[config.mk]
export PLATFORM = asap7
export DESIGN_NAME = operand_loader
export DESIGN_NICKNAME = d
export VERILOG_FILES = /design/src/rtl/operand_loader.sv
export SDC_FILE = /design/constraint.sdc
export NUM_CORES = 1
export LEC_CHECK = 0
export ABC_CLOCK_PERIOD_IN_PS = 160
export BUFFER_PORTS_ARGS = -buffer_cell BUFx2_ASAP7_75t_R
export CORE_MARGIN = 1
export CORE_UTILIZATION = 51
export CORNER = BC
export CTS_BUF_LIST = BUFx16f_ASAP7_75t_R
export CTS_CLUSTER_DIAMETER = 40
export DETAILED_ROUTE_END_ITERATION = 8
export HOLD_SLACK_MARGIN = 8.0
export PLACE_DENSITY = 0.75
export SLEW_MARGIN = 15
export SYNTH_ARGS = -nofsm -noshare
export SYNTH_HDL_FRONTEND = slang
export SYNTH_SLANG_ARGS = --single-unit
[constraint.sdc]
# times in ps, capacitances in fF
create_clock -name clk -period 160 [get_ports clk]
set_input_delay 32 -clock clk [delete_from_list [all_inputs] [get_ports clk]]
set_output_delay 32 -clock clk [all_outputs]
set_load 2 [all_outputs]
[src/rtl/operand_loader.sv]
// ----------------------------------------------------------------------------
// operand_loader
//   Assembles two 32-bit ALU operands (a, b) one byte at a time from an 8-bit
//   switch bank. Each press of the load button writes src into the byte
//   selected by byte_idx (0-3 -> a, 4-7 -> b). A press of the clear button
//   zeroes both operands and restarts the sequence.
//
//   Optional feature macro: DEBOUNCE_EN
//     When defined, each synchronized button passes through a debouncer that
//     only changes level after DEBOUNCE_CYCLES consecutive cycles of
//     disagreement. When undefined, no debounce logic exists.
//
// Ports
//   clk            in   1   system clock, rising edge
//   rst_n          in   1   asynchronous active-low reset
//   src            in   8   switch byte to write
//   btn_load       in   1   raw load push button (active high)
//   btn_clear      in   1   raw clear push button (active high)
//   a              out 32   assembled operand A
//   b              out 32   assembled operand B
//   byte_idx       out  3   index of the next byte to be written
//   load_strobe    out  1   one-cycle pulse per accepted byte write
//   operands_valid out  1   high while all 8 bytes are loaded
// ----------------------------------------------------------------------------
module operand_loader #(
    parameter int DEBOUNCE_CYCLES = 16
) (
    input  logic        clk,
    input  logic        rst_n,
    input  logic [7:0]  src,
    input  logic        btn_load,
    input  logic        btn_clear,
    output logic [31:0] a,
    output logic [31:0] b,
    output logic [2:0]  byte_idx,
    output logic        load_strobe,
    output logic        operands_valid
);

    typedef enum logic {LOAD, READY} state_t;

    if (DEBOUNCE_CYCLES < 1) begin : g_param_check
        $error("DEBOUNCE_CYCLES must be at least 1");
    end

    logic [1:0]  r_ld_sync, r_clr_sync;
    logic [1:0]  r_init;
    logic        r_ld_arm, r_clr_arm;
    logic        w_ld_lvl, w_clr_lvl;
    logic        w_ld_evt, w_clr_evt;

    state_t      r_state, w_state_nxt;
    logic [31:0] r_a, r_b;
    logic [2:0]  r_idx, w_idx_nxt;
    logic        r_strobe, w_strobe_nxt;
    logic        r_valid, w_valid_nxt;
    logic [63:0] w_ab;

    // Two-flop synchronizers plus a warm-up shift that marks when the second
    // stage holds a genuinely sampled button value rather than its reset value.
    always_ff @(posedge clk or negedge rst_n) begin
        if (!rst_n) begin
            r_ld_sync  <= '0;
            r_clr_sync <= '0;
            r_init     <= '0;
        end else begin
            r_ld_sync  <= {r_ld_sync[0], btn_load};
            r_clr_sync <= {r_clr_sync[0], btn_clear};
            r_init     <= {r_init[0], 1'b1};
        end
    end

`ifdef DEBOUNCE_EN
    localparam int CW = $clog2(DEBOUNCE_CYCLES + 1);

    logic [CW-1:0] r_ld_cnt, r_clr_cnt;
    logic          r_ld_db, r_clr_db;

    always_ff @(posedge clk or negedge rst_n) begin
        if (!rst_n) begin
            r_ld_cnt  <= '0;
            r_clr_cnt <= '0;
            r_ld_db   <= 1'b0;
            r_clr_db  <= 1'b0;
        end else begin
            if (r_ld_sync[1] != r_ld_db) begin
                if (r_ld_cnt == CW'(DEBOUNCE_CYCLES - 1)) begin
                    r_ld_db  <= r_ld_sync[1];
                    r_ld_cnt <= '0;
                end else begin
                    r_ld_cnt <= r_ld_cnt + CW'(1);
                end
            end else begin
                r_ld_cnt <= '0;
            end
            if (r_clr_sync[1] != r_clr_db) begin
                if (r_clr_cnt == CW'(DEBOUNCE_CYCLES - 1)) begin
                    r_clr_db  <= r_clr_sync[1];
                    r_clr_cnt <= '0;
                end else begin
                    r_clr_cnt <= r_clr_cnt + CW'(1);
                end
            end else begin
                r_clr_cnt <= '0;
            end
        end
    end

    assign w_ld_lvl  = r_ld_db;
    assign w_clr_lvl = r_clr_db;
`else
    assign w_ld_lvl  = r_ld_sync[1];
    assign w_clr_lvl = r_clr_sync[1];
`endif

    // Edge register: "armed" means the button has been genuinely seen low
    // since the last event, so a button held through reset release stays
    // disarmed until it is released and pressed again.
    always_ff @(posedge clk or negedge rst_n) begin
        if (!rst_n) begin
            r_ld_arm  <= 1'b0;
            r_clr_arm <= 1'b0;
        end else begin
            if (w_ld_lvl)
                r_ld_arm <= 1'b0;
            else if (r_init[1] && !r_ld_sync[1])
                r_ld_arm <= 1'b1;
            if (w_clr_lvl)
                r_clr_arm <= 1'b0;
            else if (r_init[1] && !r_clr_sync[1])
                r_clr_arm <= 1'b1;
        end
    end

    assign w_ld_evt  = w_ld_lvl  & r_ld_arm;
    assign w_clr_evt = w_clr_lvl & r_clr_arm;

    always_ff @(posedge clk or negedge rst_n) begin
        if (!rst_n) begin
            r_state  <= LOAD;
            r_a      <= '0;
            r_b      <= '0;
            r_idx    <= '0;
            r_strobe <= 1'b0;
            r_valid  <= 1'b0;
        end else begin
            r_state  <= w_state_nxt;
            r_a      <= w_ab[31:0];
            r_b      <= w_ab[63:32];
            r_idx    <= w_idx_nxt;
            r_strobe <= w_strobe_nxt;
            r_valid  <= w_valid_nxt;
        end
    end

    // Operands are handled as one 64-bit word {b, a} so byte_idx directly
    // selects the byte lane.
    always_comb begin
        w_state_nxt  = r_state;
        w_ab         = {r_b, r_a};
        w_idx_nxt    = r_idx;
        w_strobe_nxt = 1'b0;
        w_valid_nxt  = r_valid;
        if (w_clr_evt) begin
            w_state_nxt = LOAD;
            w_ab        = '0;
            w_idx_nxt   = '0;
            w_valid_nxt = 1'b0;
        end else if (w_ld_evt) begin
            w_strobe_nxt = 1'b1;
            case (r_state)
                LOAD: begin
                    w_ab[{r_idx, 3'b000} +: 8] = src;
                    if (r_idx == 3'd7) begin
                        w_idx_nxt   = '0;
                        w_valid_nxt = 1'b1;
                        w_state_nxt = READY;
                    end else begin
                        w_idx_nxt = r_idx + 3'd1;
                    end
                end
                READY: begin
                    w_ab[7:0]   = src;
                    w_idx_nxt   = 3'd1;
                    w_valid_nxt = 1'b0;
                    w_state_nxt = LOAD;
                end
                default: w_state_nxt = LOAD;
            endcase
        end
    end

    assign a              = r_a;
    assign b              = r_b;
    assign byte_idx       = r_idx;
    assign load_strobe    = r_strobe;
    assign operands_valid = r_valid;

endmodule
==> impl_metrics.yaml, run 1 <==
status:
  outcome: "finished with violations"
  violations: "setup timing"
yosys:
  synth-main-ff-cell: "DFFASRHQNx1"
  synthTopCellsByArea: "DFFASRHQNx1 54%, AND3x1 7.8%, OA21x2 5.0%, AND2x2 4.5%, INVx1 4.5%"
  synth_seq_cells: 78
  synth.top_cell.area_share_pct: 54.1
  synth.most_common_cell: "DFFASRHQNx1"
  async_reset_ff_share_pct: 100
  synthXorXnorAreaFrac_pct: 0
  synth_comb_area_leader: "simple AND/OR/NAND/NOR gates"
  yosys-top-cells-count: "78 x DFFASRHQNx1, 56 x INVx1, 49 x AND3x1"
  yosysWarnings: 1
  synth_area_sq_um: 54.6
  synth_simple_gate_area_share_pct: 23.0
  synthCells: 378
  yosysTopAreaCell: "DFFASRHQNx1"
  synth_compound_area_share_pct: 12.2
  synth_fa_ha_area_share_pct: 0
  ys_seq_area_share_pct: 54.1
  synth_cell_type_count: 29
  avgSynthCellArea_sq_um: 0.145
power_and_ir_drop:
  power.density_mw_per_mm2: 29300
  power.total_uw: 2140
  irDropWorstVdd_mv: 11.5
  p_clk_share_pct: 40.1
  swShare_pct: 32.7
  p_comb_share_pct: 30.1
  intPower_uw: 1440
  power_frac_seq_pct: 29.8
  p_switching_uw: 698
  p_leak_uw: 0.0401
grt:
  grt-ovfl-total: 0
  grt_usage_pct: 9.46
  grt_pass1_wl_mm: 1.82
  grt_pass1_vias: 3672
  grt_max_degree: 79
placed_design:
  dp_cells: 620
  gp_congestion: 0.557
  port_buffers: 80
  placed_area_sq_um: 66.8
  dp_hpwl_um: 796
die:
  die_h_um: 12.3
  core-area_sq_um: 106
  initial_core_util_pct: 51.6
  die_area_sq_um: 152
  rows: 38
  pin_count: 81
  die_w_um: 12.3
detailed_routing:
  via_count: 4102
  first_iter_violations: 130
  viasPerCell: 6.27
  drtPass1Iterations: 4
  wl_per_cell_um: 1.81
  wirelength_mm: 1.18
  ant_nets: 0
  drcViolationCount: 0
clocking:
  numCtsBuffers: 9
  cts.sinks: 78
  cts_max_level: 3
  clk_pin_slew_worst_paths_ps: 10
  clockBufferDepth: 2
  worstSkewPairLatency_ps: 37
  tritoncts: "done"
  cts_root_buf: "BUFx16f"
timing:
  tns_ps: -504
  worst_slack_ps: -12.8
  fin_crit_ps: 173
  tightest_slew_ps: 130
  drv_slew: 0
  holdWs_ps: 9.65
  rsz0062_at_grt: "yes"
  max_freq_ghz: 5.79
  setup_viol: 68
  finalHoldViolations: 0
  finClkSkew_ps: 3.11
  maxSlewHeadroom_pct: 59.3
  post-route-period-util_pct: 108
setup_path:
  path_class: "reg2reg"
  start_kind: "register"
  crit_fanout: 9
  end_kind: "register"
  slowest_stage: "DFFASRHQNx1"
  critPathRequiredTime_ps: 191
  r2r_setup_slack_ps: -13
  cp_data_arrival_time_ps: 204
  path_delay_family: "simple AND/OR/NAND/NOR gates"
  cpPeakStageDelay_ps: 51
  cp.buffers_inverters: 0
  crit_chain: "OR2x2 > OR5x2 > AND3x1 > AO21x2"
min_path:
  hold_path.class: "in2async"
final_layout:
  design_area_sq_um: 72.9
  area_delta_synth_final_pct: 33.4
  fillers: 556
  drive_above_1_share_pct: 43.1
  antenna_cells: 0
  final_nets: 585
  fin_cells: 654
run:
  maxCapViolCount: 0
==> cells in the final DEF, fill, tap and decap left out, types with 9 or more instances in the layout <==
cell         netlist  routed
BUFx3              6      27
BUFx16f            0       9
TIEHIx1            1      79
BUFx2              6      81
NOR2x1            17      16
DFFASRHQNx1       78      78
AO21x2            16      16
BUFx6f             5      17
AO21x1            21      21
AND2x2            28      28
NAND2x1           17      16
INVx2             17      21
AND3x1            49      49
OA21x2            27      27
INVx1             56      55
==> worst register-to-register path, stage delays in order, from the launching register on <==
cell	delay, ps
DFFASRHQNx1	51
OR2x2	30
OR5x2	48
AND3x1	19
AO21x2	18
==> per-layer routing <==
metal	share of wire, %	track usage, %	routed length (um)	up-vias
M1	-	-	-	1512
M2	34	22.1	407	2219
M3	49	18.1	578	319
M4	13	3.07	155	52
M5	3.7	3.56	44	0
M6	0	0	0	0
M7	0	0	0	-
==> final cells by class <==
type	count	area [sq um]	area share [%]
tie	79	3.46	4.74
sequential	78	29.6	40.6
tap	76	2.22	3.04
clock inverter	7	0.481	0.660
timing repair buffer	125	10.7	14.7
clock buffer	9	2.89	3.96
inverter	75	3.66	5.02
multi-input combinational	205	19.9	27.3
==> path summary, 6_finish.rpt <==
path / from / to / cells past startpoint
hold reg to reg: r_ld_sync[0]$_DFF_PN0_ / r_ld_sync[1]$_DFF_PN0_ / 1
max in group asynchronous: rst_n / b[27]$_DFFE_PN0P_ / 2
min in group clk: btn_load / r_ld_sync[0]$_DFF_PN0_ / 3
setup reg to reg: r_ld_sync[1]$_DFF_PN0_ / b[7]$_DFFE_PN0P_ / 4
setup / recovery: r_ld_sync[1]$_DFF_PN0_ / b[7]$_DFFE_PN0P_ / 4
hold / removal: rst_n / b[6]$_DFFE_PN0P_ / 2
==> kinds of logic after synthesis <==
logic type / count (synthesis)
AOI/OAI and AO/OA: 68
and+or+nand+nor: 136
buffers and inverters: 95
other: 1
DFF: 78
==> repair_timing <==
item | CTS | global route
gates resized for setup | 25 | 4
setup buffers | 8 | 4
hold endpoints to repair | 2 | 0
setup endpoints to repair | 67 | 69
cloned | 1 | 1
hold buffers | 4 | 0
pin swaps | 10 | 16
==> sequential cells by signal, summed over array words and instances (netlist names) <==
signal and cells:
operands_valid 1, r_clr_arm 1, load_strobe 1, r_ld_sync 2, b 32, r_state 1
byte_idx 3, r_init 2, a 32, r_ld_arm 1, r_clr_sync 2
==> per-stage QoR <==
step	worst slack, ps	util (%)
after floorplan	-7.24	-
after global placement	-12.1	63.1
after detailed placement	-14.3	63.1
after CTS	-9.70	68.2
after global routing	-15.4	68.9
final	-12.8	68.9
==> power groups by stage <==
stage / sequential [uW] / clock (uW) / combinational (uW)
final: 636 / 857 / 644
after global routing: 640 / 881 / 670
after CTS: 637 / 857 / 617
after detailed placement: 647 / 0 / 562
after global placement: 647 / 0 / 556
after floorplan: 638 / 0 / 388
(Power assumes the default switching activity.)
==> run 2, diff against run 1 <==
--- a/config.mk
+++ b/config.mk
@@ -6,13 +6,13 @@
 export NUM_CORES = 1
 export LEC_CHECK = 0
 export ABC_CLOCK_PERIOD_IN_PS = 160
-export BUFFER_PORTS_ARGS = -buffer_cell BUFx2_ASAP7_75t_R
 export CORE_MARGIN = 1
-export CORE_UTILIZATION = 51
+export CORE_UTILIZATION = 57
 export CORNER = BC
 export CTS_BUF_LIST = BUFx16f_ASAP7_75t_R
 export CTS_CLUSTER_DIAMETER = 40
 export DETAILED_ROUTE_END_ITERATION = 8
+export DONT_BUFFER_PORTS = 1
 export HOLD_SLACK_MARGIN = 8.0
 export PLACE_DENSITY = 0.75
 export SLEW_MARGIN = 15
==> constraint.sdc (replaced) <==
# times in ps, capacitances in fF
create_clock -name clk -period 160 [get_ports clk]
set_input_delay 24 -clock clk [delete_from_list [all_inputs] [get_ports clk]]
set_output_delay 24 -clock clk [all_outputs]
set_load 2 [all_outputs]
==> run 2 against run 1 <==
Against the previous run:
- the run still ends with setup timing unresolved
- via count shrank 3.3%
- first-iteration DRC count shrank 16%
- register-to-register slack gained 2 ps
- critical endpoint is now b[29]$_DFFE_PN0P_
==> impl_metrics.yaml, run 2 (synthesis gave the netlist of run 1 again) <==
power_and_ir_drop:
  irDropWorstVdd_mv: 12.7
  power.total_uw: 2020
  p_leak_uw: 0.0368
  power.density_mw_per_mm2: 29400
detailed_routing:
  drcViolationCount: 0
  m4_length_um: 173
  m3_wirelength_um: 590
  wl_per_cell_um: 2.04
  ant_nets: 0
  first_iter_violations: 109
  wl_m2_um: 384
  viasPerCell: 6.71
  drtPass1Iterations: 4
  via_count: 3965
  wirelength_mm: 1.20
clocking:
  tritoncts: "done"
  worstSkewPairLatency_ps: 37
  cts_max_level: 3
  clk_pin_slew_worst_paths_ps: 9
  cts_root_buf: "BUFx16f"
  clockBufferDepth: 2
  numCtsBuffers: 9
  cts.sinks: 78
die:
  initial_core_util_pct: 59.5
  die_w_um: 11.8
  die_h_um: 11.8
  rows: 35
  pin_count: 81
  die_area_sq_um: 139
  core-area_sq_um: 91.9
timing:
  setup_viol: 56
  finClkSkew_ps: 3.75
  finalHoldViolations: 0
  tightest_slew_ps: 119
  worst_slack_ps: -10.8
  fin_crit_ps: 171
  drv_slew: 0
  max_freq_ghz: 5.85
  rsz0062_at_grt: "yes"
  post-route-period-util_pct: 107
  maxSlewHeadroom_pct: 62.7
  tns_ps: -257
placed_design:
  dp_hpwl_um: 783
  placed_area_sq_um: 61.2
  gp_congestion: 0.547
  port_buffers: 0
grt:
  grt_pass1_wl_mm: 1.90
  grt_usage_pct: 10.9
  grt_pass1_vias: 3641
  grt_max_degree: 79
  grt-ovfl-total: 0
final_layout:
  antenna_cells: 0
  fillers: 452
  final_nets: 529
  final_common_cell: "TIEHIx1"
  area_delta_synth_final_pct: 25.5
  multi_input_area_sq_um: 20.1
  regArea_sq_um: 29.6
  design_area_sq_um: 68.6
  final_cell_mix: "79 x TIEHIx1, 78 x DFFASRHQNx1, 56 x INVx1, 49 x AND3x1, 36 x BUFx3"
  drive_above_1_share_pct: 37.2
setup_path:
  start_kind: "register"
  slowest_stage: "DFFASRHQNx1"
  crit_fanout: 8
  cpPeakStageDelay_ps: 43
  crit_chain: "BUFx3 > INVx4 > AND4x1 > BUFx6f > AND3x1 > OA21x2"
  cp_data_arrival_time_ps: 192
  critPathRequiredTime_ps: 181
  path_delay_family: "buffers and inverters"
  cp.buffers_inverters: 3
  end_kind: "register"
  reg2reg_depth: 6
  cp_num_cells: 6
  path_class: "reg2reg"
min_path:
  hold_path.class: "in2reg"
  holdPathStages: 3
run:
  maxCapViolCount: 0
status:
  outcome: "finished with violations"
  violations: "setup timing"
run 2: power by group:
group	leakage, uW	switching, uW	internal [uW]
logic	0.0256	308	240
clock network	0.00316	310	523
registers	0.00806	43.0	593
total	0.0368	661	1360
run 2: tightest hold or removal path: cells and delay by family:
family	cells	cell delay (ps)
and+or+nand+nor	3	32
run 2: final timing paths:
path,start,to,slack (ps)
setup / recovery,byte_idx[2]$_DFFE_PN0P_,b[29]$_DFFE_PN0P_,-11
hold / removal,src[0],b[16]$_DFFE_PN0P_,9
setup reg to reg,byte_idx[2]$_DFFE_PN0P_,b[29]$_DFFE_PN0P_,-11
hold reg to reg,r_ld_sync[0]$_DFF_PN0_,r_ld_sync[1]$_DFF_PN0_,31
max in group asynchronous,rst_n,a[21]$_DFFE_PN0P_,103
min in group asynchronous,rst_n,r_ld_sync[0]$_DFF_PN0_,15
run 2: final cells by class:
cell class	instances	share of cell area [%]
flip-flops and latches	78	43.1
multi-input cells	206	29.4
repair buffers	68	9.42
inverters	75	5.27
tie cells	79	5.04
clock buffers	9	4.21
well taps	70	2.98
clock inverters	6	0.553
run 2: metal layers:
layer  up-vias  track usage, %  part of all wire (%)
M6           0               0                     0
M2        2155            24.4                    32
M4          58            4.27                    14
M7           -               0                     0
M3         351            21.5                    49
M5           0            3.49                   4.6
M1        1401               -                     -
run 2: metrics by stage:
stage / util, % / instances / hold slack [ps] / setup WS [ps]
final: 74.6 / 591 / 8.74 / -10.8
after floorplan: - / 456 / 7.10 / -7.24
after CTS: 73.8 / 584 / 8.03 / -6.17
after detailed placement: 66.6 / 539 / 8.45 / -9.83
after global placement: 66.6 / 539 / 9.41 / -6.94
after global routing: 74.6 / 591 / 8.51 / -13.0
run 2: repair_timing:
action	in CTS	in global routing
setup buffers	9	5
hold buffers	18	2
hold endpoints to repair	102	3
pin swaps	24	25
gates cloned	3	0
endpoints found under the setup margin	64	67
==> run 3, diff against run 2 <==
--- a/config.mk
+++ b/config.mk
@@ -19,3 +19,4 @@
 export SYNTH_ARGS = -nofsm -noshare
 export SYNTH_HDL_FRONTEND = slang
 export SYNTH_SLANG_ARGS = --single-unit
+export TNS_END_PERCENT = 1
==> run 3 against run 2 <==
Against the previous run:
- the run still ends with setup timing unresolved
- die area unchanged
- non-clock buffer count shrank 26
- total power is 3.3% lower
- final area fell by 4.7%
- first-iteration DRC count is 24% lower
- core utilization fell by 3.5 points
- clock power about the same
- largest power group unchanged
==> impl_metrics.yaml, run 3 (synthesis gave the netlist of run 1 again) <==
min_path:
  hold_path.class: "in2reg"
  hold_start: "btn_clear"
  min_to: "r_clr_sync[0]$_DFF_PN0_"
  holdPathStages: 3
status:
  outcome: "finished with violations"
  violations: "setup timing"
setup_path:
  r2r_end: "b[24]$_DFFE_PN0P_"
  cp.buffers_inverters: 1
  slowest_stage: "DFFASRHQNx1"
  crit_fanout: 12
  start_kind: "register"
  rr_startpoint: "r_ld_sync[1]$_DFF_PN0_"
  path_class: "reg2reg"
  cpPeakStageDelay_ps: 51
  reg2reg_depth: 5
  cp_data_arrival_time_ps: 193
  crit_chain: "NOR2x2 > AND4x1 > BUFx6f > AND3x1 > OA21x2"
  end_kind: "register"
  critPathRequiredTime_ps: 182
  r2r_setup_slack_ps: -11
  path_delay_family: "simple AND/OR/NAND/NOR gates"
  worstSetupStartpoint: "r_ld_sync[1]$_DFF_PN0_"
run:
  maxCapViolCount: 0
detailed_routing:
  first_iter_violations: 83
  wirelength_mm: 1.10
  viasPerCell: 6.54
  wl_m2_um: 369
  drtPass1Iterations: 4
  m3_wirelength_um: 535
  via_count: 3684
  ant_nets: 0
  wl_per_cell_um: 1.95
  drcViolationCount: 0
  m4_length_um: 142
die:
  initial_core_util_pct: 59.5
  rows: 35
  pin_count: 81
  die_w_um: 11.8
  die_h_um: 11.8
  core-area_sq_um: 91.9
  die_area_sq_um: 139
final_layout:
  fin_cells: 563
  drive_above_1_share_pct: 32.3
  final_nets: 501
  antenna_cells: 0
  final_common_cell: "TIEHIx1"
  final_util_pct: 71.2
  design_area_sq_um: 65.4
  final_cell_mix: "79 x TIEHIx1, 78 x DFFASRHQNx1, 56 x INVx1, 49 x AND3x1, 28 x AND2x2"
  area_delta_synth_final_pct: 19.6
timing:
  fin_crit_ps: 171
  worst_slack_ps: -11.1
  post-route-period-util_pct: 107
  rsz0062_at_grt: "yes"
  tightest_slew_ps: 278
  finalHoldViolations: 0
  finClkSkew_ps: 3.05
  maxSlewHeadroom_pct: 13.0
  drv_slew: 0
  setup_viol: 64
  max_freq_ghz: 5.84
clocking:
  clk_pin_slew_worst_paths_ps: 9
  clockBufferDepth: 2
  cts.sinks: 78
  numCtsBuffers: 9
  cts_setup_buffers: 0
  worstSkewPairLatency_ps: 37
  cts_max_level: 3
  tritoncts: "done"
  cts_root_buf: "BUFx16f"
power_and_ir_drop:
  irDropWorstVdd_mv: 11.4
  power.density_mw_per_mm2: 29900
  power.total_uw: 1950
  p_leak_uw: 0.0339
grt:
  grt_pass1_wl_mm: 1.72
  grt_usage_pct: 9.86
  grt_pass1_vias: 3315
  grt-ovfl-total: 0
  grt_max_degree: 79
placed_design:
  dp_cells: 533
  placed_area_sq_um: 60.7
  port_buffers: 0
  dp_hpwl_um: 751
  gp_congestion: 0.550
## run 3: changes by cell type in the layout (fill, tap and decap cells not counted), moves of 2 or more
cell and change:
BUFx3 -19, BUFx2 -4, BUFx6f -4, NOR2x1 +3, NOR2x2 -3, AND4x1 +2, AND4x2 -2, AND5x2 -2
## run 3: worst max-delay path by stage
stage,cells after the start,to,slack [ps]
floorplan,6,r_state$_DFFE_PN0P_,-7
global placement,4,a[15]$_DFFE_PN0P_,-5
detailed placement,4,b[2]$_DFFE_PN0P_,-8
CTS,5,b[24]$_DFFE_PN0P_,-9
global route,5,b[26]$_DFFE_PN0P_,-13
finish,5,b[24]$_DFFE_PN0P_,-11
## run 3: stage by stage
step	hold slack, ps	setup TNS, ps	setup WS, ps
6_report	9.89	-355	-11.1
5_1_grt	8.49	-544	-13.1
4_1_cts	8.62	-263	-9.45
3_5_place_dp	8.51	-280	-8.16
3_3_place_gp	8.47	-183	-5.47
2_1_floorplan	7.10	-184	-7.24
## run 3: power by group
| part | internal, uW | switching, uW | total, uW | leakage [uW] |
|---|---|---|---|---|
| sequential | 594 | 44.0 | 638 | 0.00806 |
| clock | 522 | 309 | 831 | 0.00315 |
| combinational | 204 | 279 | 483 | 0.0227 |
## run 3: per-layer routing
metal,vias to the layer above,global-route usage (%)
M4,62,2.88
M2,1981,22.8
M5,2,3.55
M1,1339,-
M3,300,19.4
M7,-,0
M6,0,0
## run 3: tightest hold or removal path, cell delays in order
cell,delay (ps)
BUFx2,10
BUFx2,12
BUFx2,12
## run 3: area by class of cell
cell class	instances	area, sq um
fillers	475	26.5
tie cells	79	3.46
repair buffers	42	4.13
flip-flops and latches	78	29.6
inverters	75	3.60
clock buffers	9	2.89
multi-input cells	204	19.3
well taps	70	2.04
clock inverters	6	0.365
## run 3: repair_timing
item                                    CTS  global route
endpoints found under the hold margin   102             0
endpoints found under the setup margin   63            68
pin swaps                                15             4
hold buffers                             15             0
gates resized for setup                   7             4
